===== src/rtl/multicycle_main_fsm.sv =====
// Main control FSM for the multicycle ARM-subset datapath.
// Sequences fetch/decode/execute/memory/writeback and emits the unconditioned
// write intents plus the datapath mux selects and ALU control. All outputs are
// registered: each edge loads the control word of the state being entered.
module multicycle_main_fsm (
    input  logic       clk,
    input  logic       reset_n,
    input  logic [1:0] Op,
    input  logic [5:0] Funct,
    input  logic [3:0] Rd,
    output logic       IRWrite,
    output logic       NextPC,
    output logic       AdrSrc,
    output logic       ALUSrcA,
    output logic [1:0] ALUSrcB,
    output logic [1:0] ResultSrc,
    output logic [1:0] ALUControl,
    output logic       PCS,
    output logic       RegW,
    output logic       MemW,
    output logic [1:0] FlagW,
    output logic       NoWrite,
    output logic [3:0] state
);

    typedef enum logic [3:0] {
        StIdle     = 4'd0,
        StFetch    = 4'd1,
        StDecode   = 4'd2,
        StMemAdr   = 4'd3,
        StMemRead  = 4'd4,
        StMemWb    = 4'd5,
        StMemWrite = 4'd6,
        StExecuteR = 4'd7,
        StExecuteI = 4'd8,
        StAluWb    = 4'd9,
        StBranch   = 4'd10
    } state_e;

    typedef struct packed {
        logic       ir_write;
        logic       next_pc;
        logic       adr_src;
        logic       alu_src_a;
        logic [1:0] alu_src_b;
        logic [1:0] result_src;
        logic [1:0] alu_control;
        logic       pcs;
        logic       reg_w;
        logic       mem_w;
        logic [1:0] flag_w;
        logic       no_write;
    } ctrl_t;

    localparam logic [3:0] CmdAnd = 4'b0000;
    localparam logic [3:0] CmdSub = 4'b0010;
    localparam logic [3:0] CmdAdd = 4'b0100;
    localparam logic [3:0] CmdCmp = 4'b1010;
    localparam logic [3:0] CmdOrr = 4'b1100;

    state_e cur_state;
    state_e state_next;
    ctrl_t  ctrl;
    ctrl_t  ctrl_next;

    // Successor of a state; undefined encodings recover to FETCH.
    function automatic state_e next_of(input state_e st, input logic [1:0] op,
                                       input logic [5:0] funct);
        state_e ns;
        ns = StFetch;
        case (st)
            StIdle:     ns = StFetch;
            StFetch:    ns = StDecode;
            StDecode: begin
                case (op)
                    2'b00:   ns = funct[5] ? StExecuteI : StExecuteR;
                    2'b01:   ns = StMemAdr;
                    2'b10:   ns = StBranch;
                    default: ns = StFetch;
                endcase
            end
            StMemAdr:   ns = funct[0] ? StMemRead : StMemWrite;
            StMemRead:  ns = StMemWb;
            StExecuteR: ns = StAluWb;
            StExecuteI: ns = StAluWb;
            StMemWb:    ns = StFetch;
            StMemWrite: ns = StFetch;
            StAluWb:    ns = StFetch;
            StBranch:   ns = StFetch;
            default:    ns = StFetch;
        endcase
        return ns;
    endfunction

    // ALU decode for the EXECUTE states: returns {ALUControl, FlagW}.
    function automatic logic [3:0] alu_decode(input logic [5:0] funct);
        logic [3:0] cmd;
        logic [1:0] alu;
        logic       known;
        logic       arith;
        cmd   = funct[4:1];
        alu   = 2'b00;
        known = 1'b1;
        arith = 1'b0;
        case (cmd)
            CmdAdd: begin alu = 2'b00; arith = 1'b1; end
            CmdSub: begin alu = 2'b01; arith = 1'b1; end
            CmdAnd: alu = 2'b10;
            CmdOrr: alu = 2'b11;
            CmdCmp: begin alu = 2'b01; arith = 1'b1; end
            default: known = 1'b0;
        endcase
        // Only arithmetic ops update C/V; unsupported commands write no flags.
        return {alu, (known && funct[0]) ? {1'b1, arith} : 2'b00};
    endfunction

    // Control word for a state, given the instruction fields held stable in IR.
    function automatic ctrl_t ctrl_for(input state_e st, input logic [5:0] funct,
                                       input logic [3:0] rd);
        ctrl_t c;
        logic  is_cmp;
        c      = '0;
        is_cmp = (funct[4:1] == CmdCmp);
        case (st)
            StFetch: begin
                c.ir_write   = 1'b1;
                c.next_pc    = 1'b1;
                c.alu_src_a  = 1'b1;
                c.alu_src_b  = 2'b10;
                c.result_src = 2'b10;
            end
            StDecode: begin
                // PC+8 is formed here so R15 reads correctly in later states.
                c.alu_src_a  = 1'b1;
                c.alu_src_b  = 2'b10;
                c.result_src = 2'b10;
            end
            StMemAdr: begin
                c.alu_src_b = 2'b01;
            end
            StMemRead: begin
                c.adr_src = 1'b1;
            end
            StMemWb: begin
                c.result_src = 2'b01;
                c.reg_w      = 1'b1;
                c.pcs        = (rd == 4'hF);
            end
            StMemWrite: begin
                c.adr_src = 1'b1;
                c.mem_w   = 1'b1;
            end
            StExecuteR: begin
                c.alu_src_b                = 2'b00;
                {c.alu_control, c.flag_w}  = alu_decode(funct);
            end
            StExecuteI: begin
                c.alu_src_b                = 2'b01;
                {c.alu_control, c.flag_w}  = alu_decode(funct);
            end
            StAluWb: begin
                c.reg_w    = 1'b1;
                c.no_write = is_cmp;
                // A suppressed CMP write must not redirect the PC either.
                c.pcs      = (rd == 4'hF) && !is_cmp;
            end
            StBranch: begin
                c.alu_src_b  = 2'b01;
                c.result_src = 2'b10;
                c.pcs        = 1'b1;
            end
            default: c = '0;
        endcase
        return c;
    endfunction

    // Next state and the control word that goes with it.
    always_comb begin
        state_next = next_of(cur_state, Op, Funct);
        ctrl_next  = ctrl_for(state_next, Funct, Rd);
    end

    // State and registered outputs; reset forces IDLE with every output low.
    always_ff @(posedge clk) begin
        if (!reset_n) begin
            cur_state <= StIdle;
            ctrl      <= '0;
        end else begin
            cur_state <= state_next;
            ctrl      <= ctrl_next;
        end
    end

    assign IRWrite    = ctrl.ir_write;
    assign NextPC     = ctrl.next_pc;
    assign AdrSrc     = ctrl.adr_src;
    assign ALUSrcA    = ctrl.alu_src_a;
    assign ALUSrcB    = ctrl.alu_src_b;
    assign ResultSrc  = ctrl.result_src;
    assign ALUControl = ctrl.alu_control;
    assign PCS        = ctrl.pcs;
    assign RegW       = ctrl.reg_w;
    assign MemW       = ctrl.mem_w;
    assign FlagW      = ctrl.flag_w;
    assign NoWrite    = ctrl.no_write;
    assign state      = cur_state;

endmodule


===== config.mk =====
export PLATFORM = ihp-sg13g2
export DESIGN_NAME = multicycle_main_fsm
export DESIGN_NICKNAME = d
export VERILOG_FILES = /design/src/rtl/multicycle_main_fsm.sv
export SDC_FILE = /design/constraint.sdc
export NUM_CORES = 1
export LEC_CHECK = 0
export BUFFER_PORTS_ARGS = -buffer_cell sg13g2_buf_2
export CAP_MARGIN = 20
export CELL_PAD_IN_SITES_DETAIL_PLACEMENT = 0
export CELL_PAD_IN_SITES_GLOBAL_PLACEMENT = 1
export CORE_MARGIN = 20
export CORE_UTILIZATION = 35
export CTS_CLUSTER_DIAMETER = 50
export DETAILED_ROUTE_END_ITERATION = 8
export GPL_TIMING_DRIVEN = 0
export PLACE_DENSITY_LB_ADDON = 0.12
export SYNTH_ARGS = -nofsm -noshare
export SYNTH_HDL_FRONTEND = slang
export SYNTH_SLANG_ARGS = --single-unit

===== constraint.sdc =====
create_clock -name clk -period 1.03 [get_ports clk]
set_input_delay 0.0515 -clock clk [delete_from_list [all_inputs] [get_ports clk]]
set_output_delay 0.0515 -clock clk [all_outputs]
set_load 0.01 [all_outputs]

==> run metrics, run 1 <==
IO Port Bufs 33; Final Cell Area 2390 sq um; Ports 34; Die Ht 109 um; initial core utilization 37.8%; CTS root buf buf_2; Rel. slew slack 92.4%; leading cell types by count after synthesis dfrbpq_1, nor2_1, o21ai_1, nand2_1, and2_1; drt total wl 3600 um; Critical Path End Type flip-flop; post-route ant nets 0; Avg Cell Area, Syn 16.7 sq um; Setup TNS 0 ns; Final Setup Violations 0; FILL cells 283; total power 1600 uW; GR Util All Layers 4.24%; Hold Crit Class in -> reg; core area 4410 sq um; Least-Margin Pin Slew 0.192 ns; initial DRC count 27; Unique masters post-synth 23; Cell Area, Synth 1670 sq um; vias in the first global route 909; ANT cells 0; Ys Warns 1; switching share of power 19.6%; vias per cell 4.84; Worst path most repeated cell buf_2; Clock Latency Late Sink 0.20 ns; outcome finished, final reports clean; leading area contributor after synthesis dfrbpq_1; Seq pwr share 66.9%; share of cells above drive strength 1 36.9%; Post-Syn Instances 100; Layout Cells excl Fill 176; CP max stage delay 0.21 ns; min cycle time layout 1.02 ns; Clock Sinks 19; CTS tree built; Finished Core Util 54.2%; Area contributors post-synth dfrbpq_1, o21ai_1, nor2_1; DIE AREA 11,900 sq um; Slew Viols, Final 0; startpoint types flip-flop; GPL Wtd Cong 0.513; Worst Path Class, Setup reg -> reg; Clock Skews 0.0109 ns; n_taps 0; gr ovfl total 0; final critical-path share of the clock period 99.1%; H-tree Lvls 2; Metal4 WL 6 um; # DRC 0; Num CTS Buffers 5; Die X 109 um; storage element area 938 sq um; CP max-delay cell dfrbpq_2; Metal3 WL 1470 um; Max Clk Rate 979 MHz; placed insts 154; CP arrival 1.09 ns; Synth top area share 55.9%; Placement Cell Area 2120 sq um; antenna violations before repair 0; RSZ-0062 raised after global routing yes; Synth Flop Type dfrbpq_1; DP HPWL 2700 um; Pint 1290 uW; Core Rows 17; Peak supply drop 5.02 mV; first-pass GRT wire length 5530 um; Clock Tree Buf Depth 2; pins over their fanout limit 0; sequential element share of the synthesized area 55.9%; top-count cell post-synth dfrbpq_1; NumNets Final 191; Metal2 WL 2130 um; largest net degree at the start of global routing 9; Sw Pwr 314 uW; CP cell instances nor2b_2 -> nand4_1 -> buf_2 -> nor2_2 -> o21ai_1 -> buf_2 -> nor4_2; Pwr Density 671 nW/um^2; LEAKAGE 0.133 uW; Crit Path Max Fanout 4; TritonRoute pass-1 iters 4; P&R area growth vs syn 43.6%; Worst EP required 1.09 ns; Worst-path clk slew 0.06 ns; Clock Power Share 16.4%; Wirelength per Cell 20.5 um; max-cap viol count 0; #FFs+latches synth 19; Multi-input gate area 733 sq um; Final Hold Violating Endpoints 0; Logic pwr share 16.6%; via count 852
per-stage QoR:
step                      hold WS (ns)  worst slack (ns)
final                           0.0215           0.00889
after global routing           0.00287           -0.0743
after CTS                      0.00803            0.0133
after detailed placement         0.217            -0.197
after global placement           0.217            -0.148
after floorplan                  0.109           0.00366
repair_timing:
item | in CTS | in global routing
pin swaps | 6 | 7
hold buffers | 0 | 1
hold endpoints to repair | 0 | 1
setup buffers | 7 | 8
setup endpoints to repair | 11 | 11
gates cloned | 0 | 0
resized for setup | 13 | 11
power groups by stage:
stage | registers, uW | logic [uW] | clock network, uW
3_3_place_gp | 1090 | 198 | 0
3_5_place_dp | 1090 | 211 | 0
4_1_cts | 1070 | 242 | 278
2_1_floorplan | 1100 | 102 | 0
5_1_grt | 1070 | 298 | 306
6_report | 1070 | 266 | 264
worst paths after layout:
kind / startpoint / endpoint / slack [ns] / cells past startpoint
setup / recovery: state[1] / ALUControl[1] / 0.009 / 7
hold / removal: Funct[2] / ALUControl[1] / 0.02 / 2
setup reg to reg: state[1] / ALUControl[1] / 0.009 / 7
hold reg to reg: state[3] / state[2] / 0.43 / 3
critical path: cells and delay by family (launching register included):
family | cells | cell delay, ns
buffers and inverters | 2 | 0.23
flip-flops | 1 | 0.21
AND/OR/NAND/NOR | 4 | 0.40
AO/OA/AOI/OAI | 1 | 0.05
flip-flops by register name, summed over array words and instances (netlist names):
register,count
PCS,1
ResultSrc,2
IRWrite,1
AdrSrc,1
ALUSrcA,1
RegW,1
FlagW,2
ALUControl,2
state,4
ALUSrcB,2
NoWrite,1
MemW,1
layer usage:
metal / GRT usage [%] / up-vias / share of wire [%]
Metal5: 0 / - / 0
Metal4: 0 / 0 / 0.17
Metal3: 6.75 / 4 / 41
Metal2: 10.7 / 362 / 59
Metal1: - / 486 / -
cell type report:
cell class              count  share of cell area, %
plain buffers               2                  0.607
clock buffers               5                   1.90
clock inverters             1                  0.228
inverters                   5                   1.29
multi-input cells          73                   30.7
flip-flops and latches     19                   39.2
tie cells                  19                   5.77
repair buffers             52                   20.3
kinds of logic (layout without fill, tap and decap cells):
logic type	after synthesis	in the layout	synth area share [%]
AND/OR/NAND/NOR	54	54	29.4
other	1	19	0.436
flip-flops	19	19	55.9
AO/OA/AOI/OAI	18	18	10.7
multiplexers	1	1	1.09
buffers and inverters	7	65	2.51
placed cells by master, fill, tap and decap left out, drive strengths merged:
master	instances
nand3b	2
a21o	1
and2	7
nand3	2
a21oi	4
nor2	13
nor3	3
dlygate4sd3	1
a221oi	2
buf	58
nand2b	3
nor2b	7
nor4	1
nand2	9
o21ai	11
nand4	4
mux2	1
inv	6
or2	3
dfrbpq	19
tiehi	19
No activity file was read; power rests on OpenSTA's default activity.
==> run 2, diff against run 1 <==
--- a/config.mk
+++ b/config.mk
@@ -13,7 +13,6 @@
 export CORE_UTILIZATION = 35
 export CTS_CLUSTER_DIAMETER = 50
 export DETAILED_ROUTE_END_ITERATION = 8
-export GPL_TIMING_DRIVEN = 0
 export PLACE_DENSITY_LB_ADDON = 0.12
 export SYNTH_ARGS = -nofsm -noshare
 export SYNTH_HDL_FRONTEND = slang
==> run 2 against run 1 <==
Die area stayed put. Routed wire length is 0.33% lower. Total power is 1.7% lower. Final area is 3.0% lower. Sequential power hardly changed. Flip-flop and latch count stayed put. Core utilization is 1.6 points lower. Setup slack better by 0.022 ns. Via count is 0.23% higher. Critical path depth stayed put. Sequential share of layout area is 1.1 points higher. Non-clock buffer count is 4 lower. Critical endpoint is now ResultSrc[1]. Largest power group unchanged. Highest routed layer unchanged.
==> run metrics, run 2 (same netlist as run 1, synthesis figures left out) <==
outcome finished, final reports clean; Layout Cells excl Fill 172 (-2.3%); Worst-path clk slew 0.06 ns (about the same); core area 4410 sq um (unchanged); R2R Path Start state[1]; Pwr Density 680 nW/um^2 (+1.4%); Die Ht 109 um (unchanged); Rel. slew slack 92.8% (+0.40 points); drt total wl 3590 um (-0.33%); Worst EP required 1.09 ns (about the same); Clock Latency Late Sink 0.19 ns (about the same); Placement Cell Area 2150 sq um (+1.4%); post-route ant nets 0 (unchanged); worst reg-to-reg setup slack 0.03 ns (+0.02 ns); IO Port Bufs 33 (unchanged); Clock Skews 0.00803 ns (-0.00282 ns); TritonRoute pass-1 iters 4 (unchanged); CP Launch Point state[1]; initial DRC count 39 (+44%); Worst Path Class, Setup reg -> reg; pins over their fanout limit 0 (unchanged); initial core utilization 37.8% (unchanged); max FFs per register 4 (unchanged); Ports 34 (unchanged); Clock Tree Buf Depth 2 (unchanged); Critical Path End Type flip-flop; GPL Wtd Cong 0.513 (about the same); startpoint types flip-flop; LEAKAGE 0.139 uW (+4.3%); final critical-path share of the clock period 97.0% (-2.1 points); FILL cells 272 (-3.9%); largest net degree at the start of global routing 9 (unchanged); Core Rows 17 (unchanged); max-cap viol count 0 (unchanged); vias in the first global route 875 (-3.7%); CTS tree built; Crit Path Max Fanout 4 (unchanged); commonest non-fill, non-tap cell in the layout buf_2; Worst setup endpoint ResultSrc[1]; DIE AREA 11,900 sq um (unchanged); Final Hold Violating Endpoints 0 (unchanged); RSZ-0062 raised after global routing yes; first-pass GRT wire length 5560 um (+0.52%); min cycle time layout 1.00 ns (-0.0216 ns); placed insts 158 (+2.6%); Least-Margin Pin Slew 0.182 ns (-0.0100 ns); Final Cell Area 2320 sq um (-3.0%); n_taps 0 (unchanged); Min Hold Slack 0.0321 ns (+0.0106 ns); CP arrival 1.06 ns (-0.03 ns); Num CTS Buffers 5 (unchanged); via count 854 (+0.23%); P&R area growth vs syn 39.2%; Final Setup Violations 0 (unchanged); Wirelength per Cell 20.9 um (+2.0%); worst reg2reg path depth 7 (unchanged); gr ovfl total 0 (unchanged); # DRC 0 (unchanged); CTS root buf buf_2; antenna violations before repair 0 (unchanged); Slew Viols, Final 0 (unchanged); DP HPWL 2900 um (+7.7%); H-tree Lvls 2 (unchanged); GR Util All Layers 4.45% (+0.21 points); most frequent cells in the layout buf_2, tiehi, dfrbpq_1, buf_1; Die X 109 um (unchanged); reg2reg end ResultSrc[1]; Peak supply drop 6.03 mV (+20%); Hold Crit Class in -> reg; NumNets Final 187 (-2.1%); Clock Sinks 19 (unchanged); share of cells above drive strength 1 32.6% (-4.4 points); Max Clk Rate 1000 MHz (+2.2%); vias per cell 4.97 (+2.6%); ANT cells 0 (unchanged)
-- run 2: how the worst min path moves through the flow --
stage                        start       endpoint  slack [ns]  depth (start not counted)
final                     Funct[2]  ALUControl[1]        0.03                          2
after floorplan           Funct[2]  ALUControl[1]        0.11                          1
after global placement    Funct[0]           MemW        0.22                          2
after global routing      Funct[2]  ALUControl[1]       0.006                          2
after detailed placement  Funct[0]           MemW        0.23                          2
after CTS                 Funct[0]           MemW        0.01                          2
-- run 2: report_power, final --
part | internal (uW) | switching [uW]
Sequential | 1060 | 17.4
Clock | 99.4 | 155
Combinational | 119 | 126
Total | 1280 | 298
-- run 2: repair_timing --
| action | 4_1_cts | 5_1_grt |
|---|---|---|
| pin swaps | 4 | 7 |
| setup buffers | 2 | 6 |
| hold buffers | 0 | 1 |
| endpoints found under the hold margin | 0 | 1 |
| gates resized for setup | 4 | 6 |
| endpoints found under the setup margin | 6 | 12 |
-- run 2: per-layer routing --
| metal | up-vias | track usage [%] | part of all wire, % | routed length, um |
|---|---|---|---|---|
| Metal1 | 477 | - | - | - |
| Metal5 | - | 0 | 0 | 0 |
| Metal3 | 21 | 6.69 | 40 | 1430 |
| Metal2 | 356 | 11.7 | 57 | 2040 |
| Metal4 | 0 | 0 | 3.1 | 113 |
-- run 2: layout make-up --
| cell class | instances | area, sq um | area share (%) |
|---|---|---|---|
| multi-input combinational | 73 | 711 | 30.7 |
| clock inverter | 1 | 5.44 | 0.235 |
| tie | 19 | 138 | 5.95 |
| sequential | 19 | 936 | 40.4 |
| inverter | 5 | 29.0 | 1.25 |
| timing repair buffer | 50 | 454 | 19.6 |
| clock buffer | 5 | 45.4 | 1.96 |
-- run 2: critical path: stages, from the launching register on --
cell	delay, ns
dfrbpq_2	0.22
buf_8	0.08
nor2_1	0.04
mux2_1	0.12
a221oi_1	0.15
buf_2	0.12
nand2_2	0.09
nand3_1	0.05
-- run 2: per-stage QoR --
step / TNS (ns) / setup WS [ns] / total power [uW] / utilization, %
4_1_cts: 0 / 0.00687 / 1560 / 50.4
2_1_floorplan: 0 / 0.00366 / 1200 / -
5_1_grt: -0.181 / -0.0521 / 1660 / 52.6
6_report: 0 / 0.0305 / 1580 / 52.6
3_3_place_gp: -0.0701 / -0.0289 / 1310 / 48.7
3_5_place_dp: -0.101 / -0.0352 / 1310 / 48.7
==> run 3, diff against run 2 <==
--- a/config.mk
+++ b/config.mk
@@ -10,7 +10,7 @@
 export CELL_PAD_IN_SITES_DETAIL_PLACEMENT = 0
 export CELL_PAD_IN_SITES_GLOBAL_PLACEMENT = 1
 export CORE_MARGIN = 20
-export CORE_UTILIZATION = 35
+export CORE_UTILIZATION = 39
 export CTS_CLUSTER_DIAMETER = 50
 export DETAILED_ROUTE_END_ITERATION = 8
 export PLACE_DENSITY_LB_ADDON = 0.12
==> constraint.sdc (replaced) <==
create_clock -name clk -period 1.1 [get_ports clk]
set_input_delay 0.055 -clock clk [delete_from_list [all_inputs] [get_ports clk]]
set_output_delay 0.055 -clock clk [all_outputs]
set_load 0.01 [all_outputs]
==> run 3 against run 2 <==
Core utilization up 4.1 points. Highest routed layer unchanged. Cell count is 4.1% lower. Register-to-register slack better by 0.05 ns. Via count is 2.2% lower. Critical endpoint is now ALUSrcB[0]. Maximum frequency is 2.4% lower.
==> run metrics, run 3 (same netlist as run 1, synthesis figures left out) <==
H-tree Lvls 2 (unchanged); Core Rows 16 (-1); n_taps 0 (unchanged); drt total wl 3390 um (-5.7%); antenna violations before repair 0 (unchanged); Worst Path Class, Setup reg -> reg; Clock Sinks 19 (unchanged); NumNets Final 180 (-3.7%); post-route ant nets 0 (unchanged); max-cap viol count 0 (unchanged); LEAKAGE 0.111 uW (-20%); outcome finished, final reports clean; Hold Crit Class in -> reg; Clock Latency Late Sink 0.19 ns (about the same); Wirelength per Cell 20.5 um (-1.7%); Setup TNS 0 ns (unchanged); GR Util All Layers 4.63% (+0.19 points); ANT cells 0 (unchanged); most frequent cells in the layout buf_2, tiehi, dfrbpq_1, nor2_1, o21ai_1; largest net degree at the start of global routing 9 (unchanged); first-pass GRT wire length 5280 um (-4.9%); initial DRC count 72 (+85%); GPL Wtd Cong 0.496 (-3.2%); CTS Hold Bufs 0 (unchanged); Final Hold Violating Endpoints 0 (unchanged); Multi-input gate area 695 sq um (-2.3%); Crit Path Max Fanout 5 (+1); core area 3920 sq um (-11%); Metal3 Use GR 6.47% (-0.22 points); Pwr Density 653 nW/um^2 (-4.0%); DP HPWL 2780 um (-4.2%); Min Hold Slack 0.0225 ns (-0.00962 ns); CP max stage delay 0.22 ns (about the same); Critical Path End Type flip-flop; Rel. slew slack 93.2% (+0.44 points); Slew Viols, Final 0 (unchanged); CP arrival 1.10 ns (+0.04 ns); CTS root buf buf_2; # DRC 0 (unchanged); RSZ-0062 raised after global routing no; FILL cells 241 (-11%); CP cell instances buf_2 -> mux2_1 -> a221oi_1 -> buf_1 -> nand2_1 -> o21ai_1; gr ovfl total 0 (unchanged); Ports 34 (unchanged); Worst-path clk slew 0.06 ns (about the same); CP max-delay cell dfrbpq_2; vias per cell 5.06 (+1.9%); pins over their fanout limit 0 (unchanged); Metal2 usage 12.9% (+1.2 points); share of cells above drive strength 1 30.3% (-2.3 points); Final Setup Violations 0 (unchanged); Peak supply drop 4.87 mV (-19%); max FFs per register 4 (unchanged); Buffers & Inverters on Critical Path 2 (unchanged); storage element area 936 sq um (unchanged); DIE AREA 11,100 sq um (-6.6%); min cycle time layout 1.02 ns (+0.0244 ns); Max Clk Rate 977 MHz (-2.4%); Least-Margin Pin Slew 0.170 ns (-0.0111 ns); via count 835 (-2.2%); CTS tree built; TritonRoute pass-1 iters 4 (unchanged); commonest non-fill, non-tap cell in the layout buf_2; GRT Max-Usage Layer Metal2; Clock Skews 0.0108 ns (+0.00274 ns); Die Ht 105 um (-3.3%); Worst EP required 1.17 ns (+0.08 ns); vias in the first global route 856 (-2.2%); Metal4 usage 0% (unchanged); Die X 105 um (-3.3%); Clock Tree Buf Depth 2 (unchanged); IO Port Bufs 33 (unchanged); Num CTS Buffers 5 (unchanged); final critical-path share of the clock period 93.1% (-4.0 points); CP top delay family buffers and inverters; startpoint types flip-flop; P&R area growth vs syn 33.4%; initial core utilization 42.5% (+4.7 points)
-- run 3: layer usage --
layer   wire [um]  share of wire (%)
Metal2       1820                 54
Metal3       1440                 43
Metal4        129                3.8
Metal5          0                  0
-- run 3: repair_timing --
action | in CTS | in global routing
endpoints found under the setup margin | 4 | 11
resized for setup | 0 | 6
cloned | 0 | 0
setup buffers | 1 | 1
pin swaps | 2 | 2
-- run 3: path summary, 6_finish.rpt --
check	endpoint	slack (ns)	depth (start not counted)	startpoint
worst max-delay path	ALUSrcB[0]	0.08	6	state[2]
worst min-delay path	MemW	0.02	2	Funct[0]
worst max register to register	ALUSrcB[0]	0.08	6	state[2]
worst min register to register	ALUSrcB[1]	0.40	2	state[0]
-- run 3: cell type report --
type | count | area share, %
Clock buffer | 5 | 2.04
Clock inverter | 1 | 0.245
Inverter | 5 | 1.22
Multi-Input combinational cell | 73 | 31.3
Sequential cell | 19 | 42.1
Tie cell | 19 | 6.20
Timing Repair Buffer | 43 | 16.9
-- run 3: worst reg2reg max path: cells and delay by family, from the launching register on --
kind	cells	stage delay [ns]
flip-flops	1	0.22
multiplexers	1	0.17
buffers and inverters	2	0.23
AO/OA/AOI/OAI	2	0.22
AND/OR/NAND/NOR	1	0.06
-- run 3: through the flow --
step | util [%] | worst slack [ns] | power, uW | cells | area [sq um]
final | 56.7 | 0.0761 | 1450 | 165 | 2220
after global routing | 56.7 | 0.00525 | 1510 | 165 | 2220
after CTS | 56.1 | 0.0172 | 1450 | 164 | 2200
after detailed placement | 54.6 | 0.00502 | 1220 | 157 | 2140
after global placement | 54.6 | 0.0233 | 1220 | 157 | 2140
after floorplan | - | 0.0737 | 1130 | 118 | 1800
-- run 3: power breakdown --
group,internal (uW),switching (uW)
registers,993,16.1
logic,93.7,110
clock network,93.0,144
total,1180,271
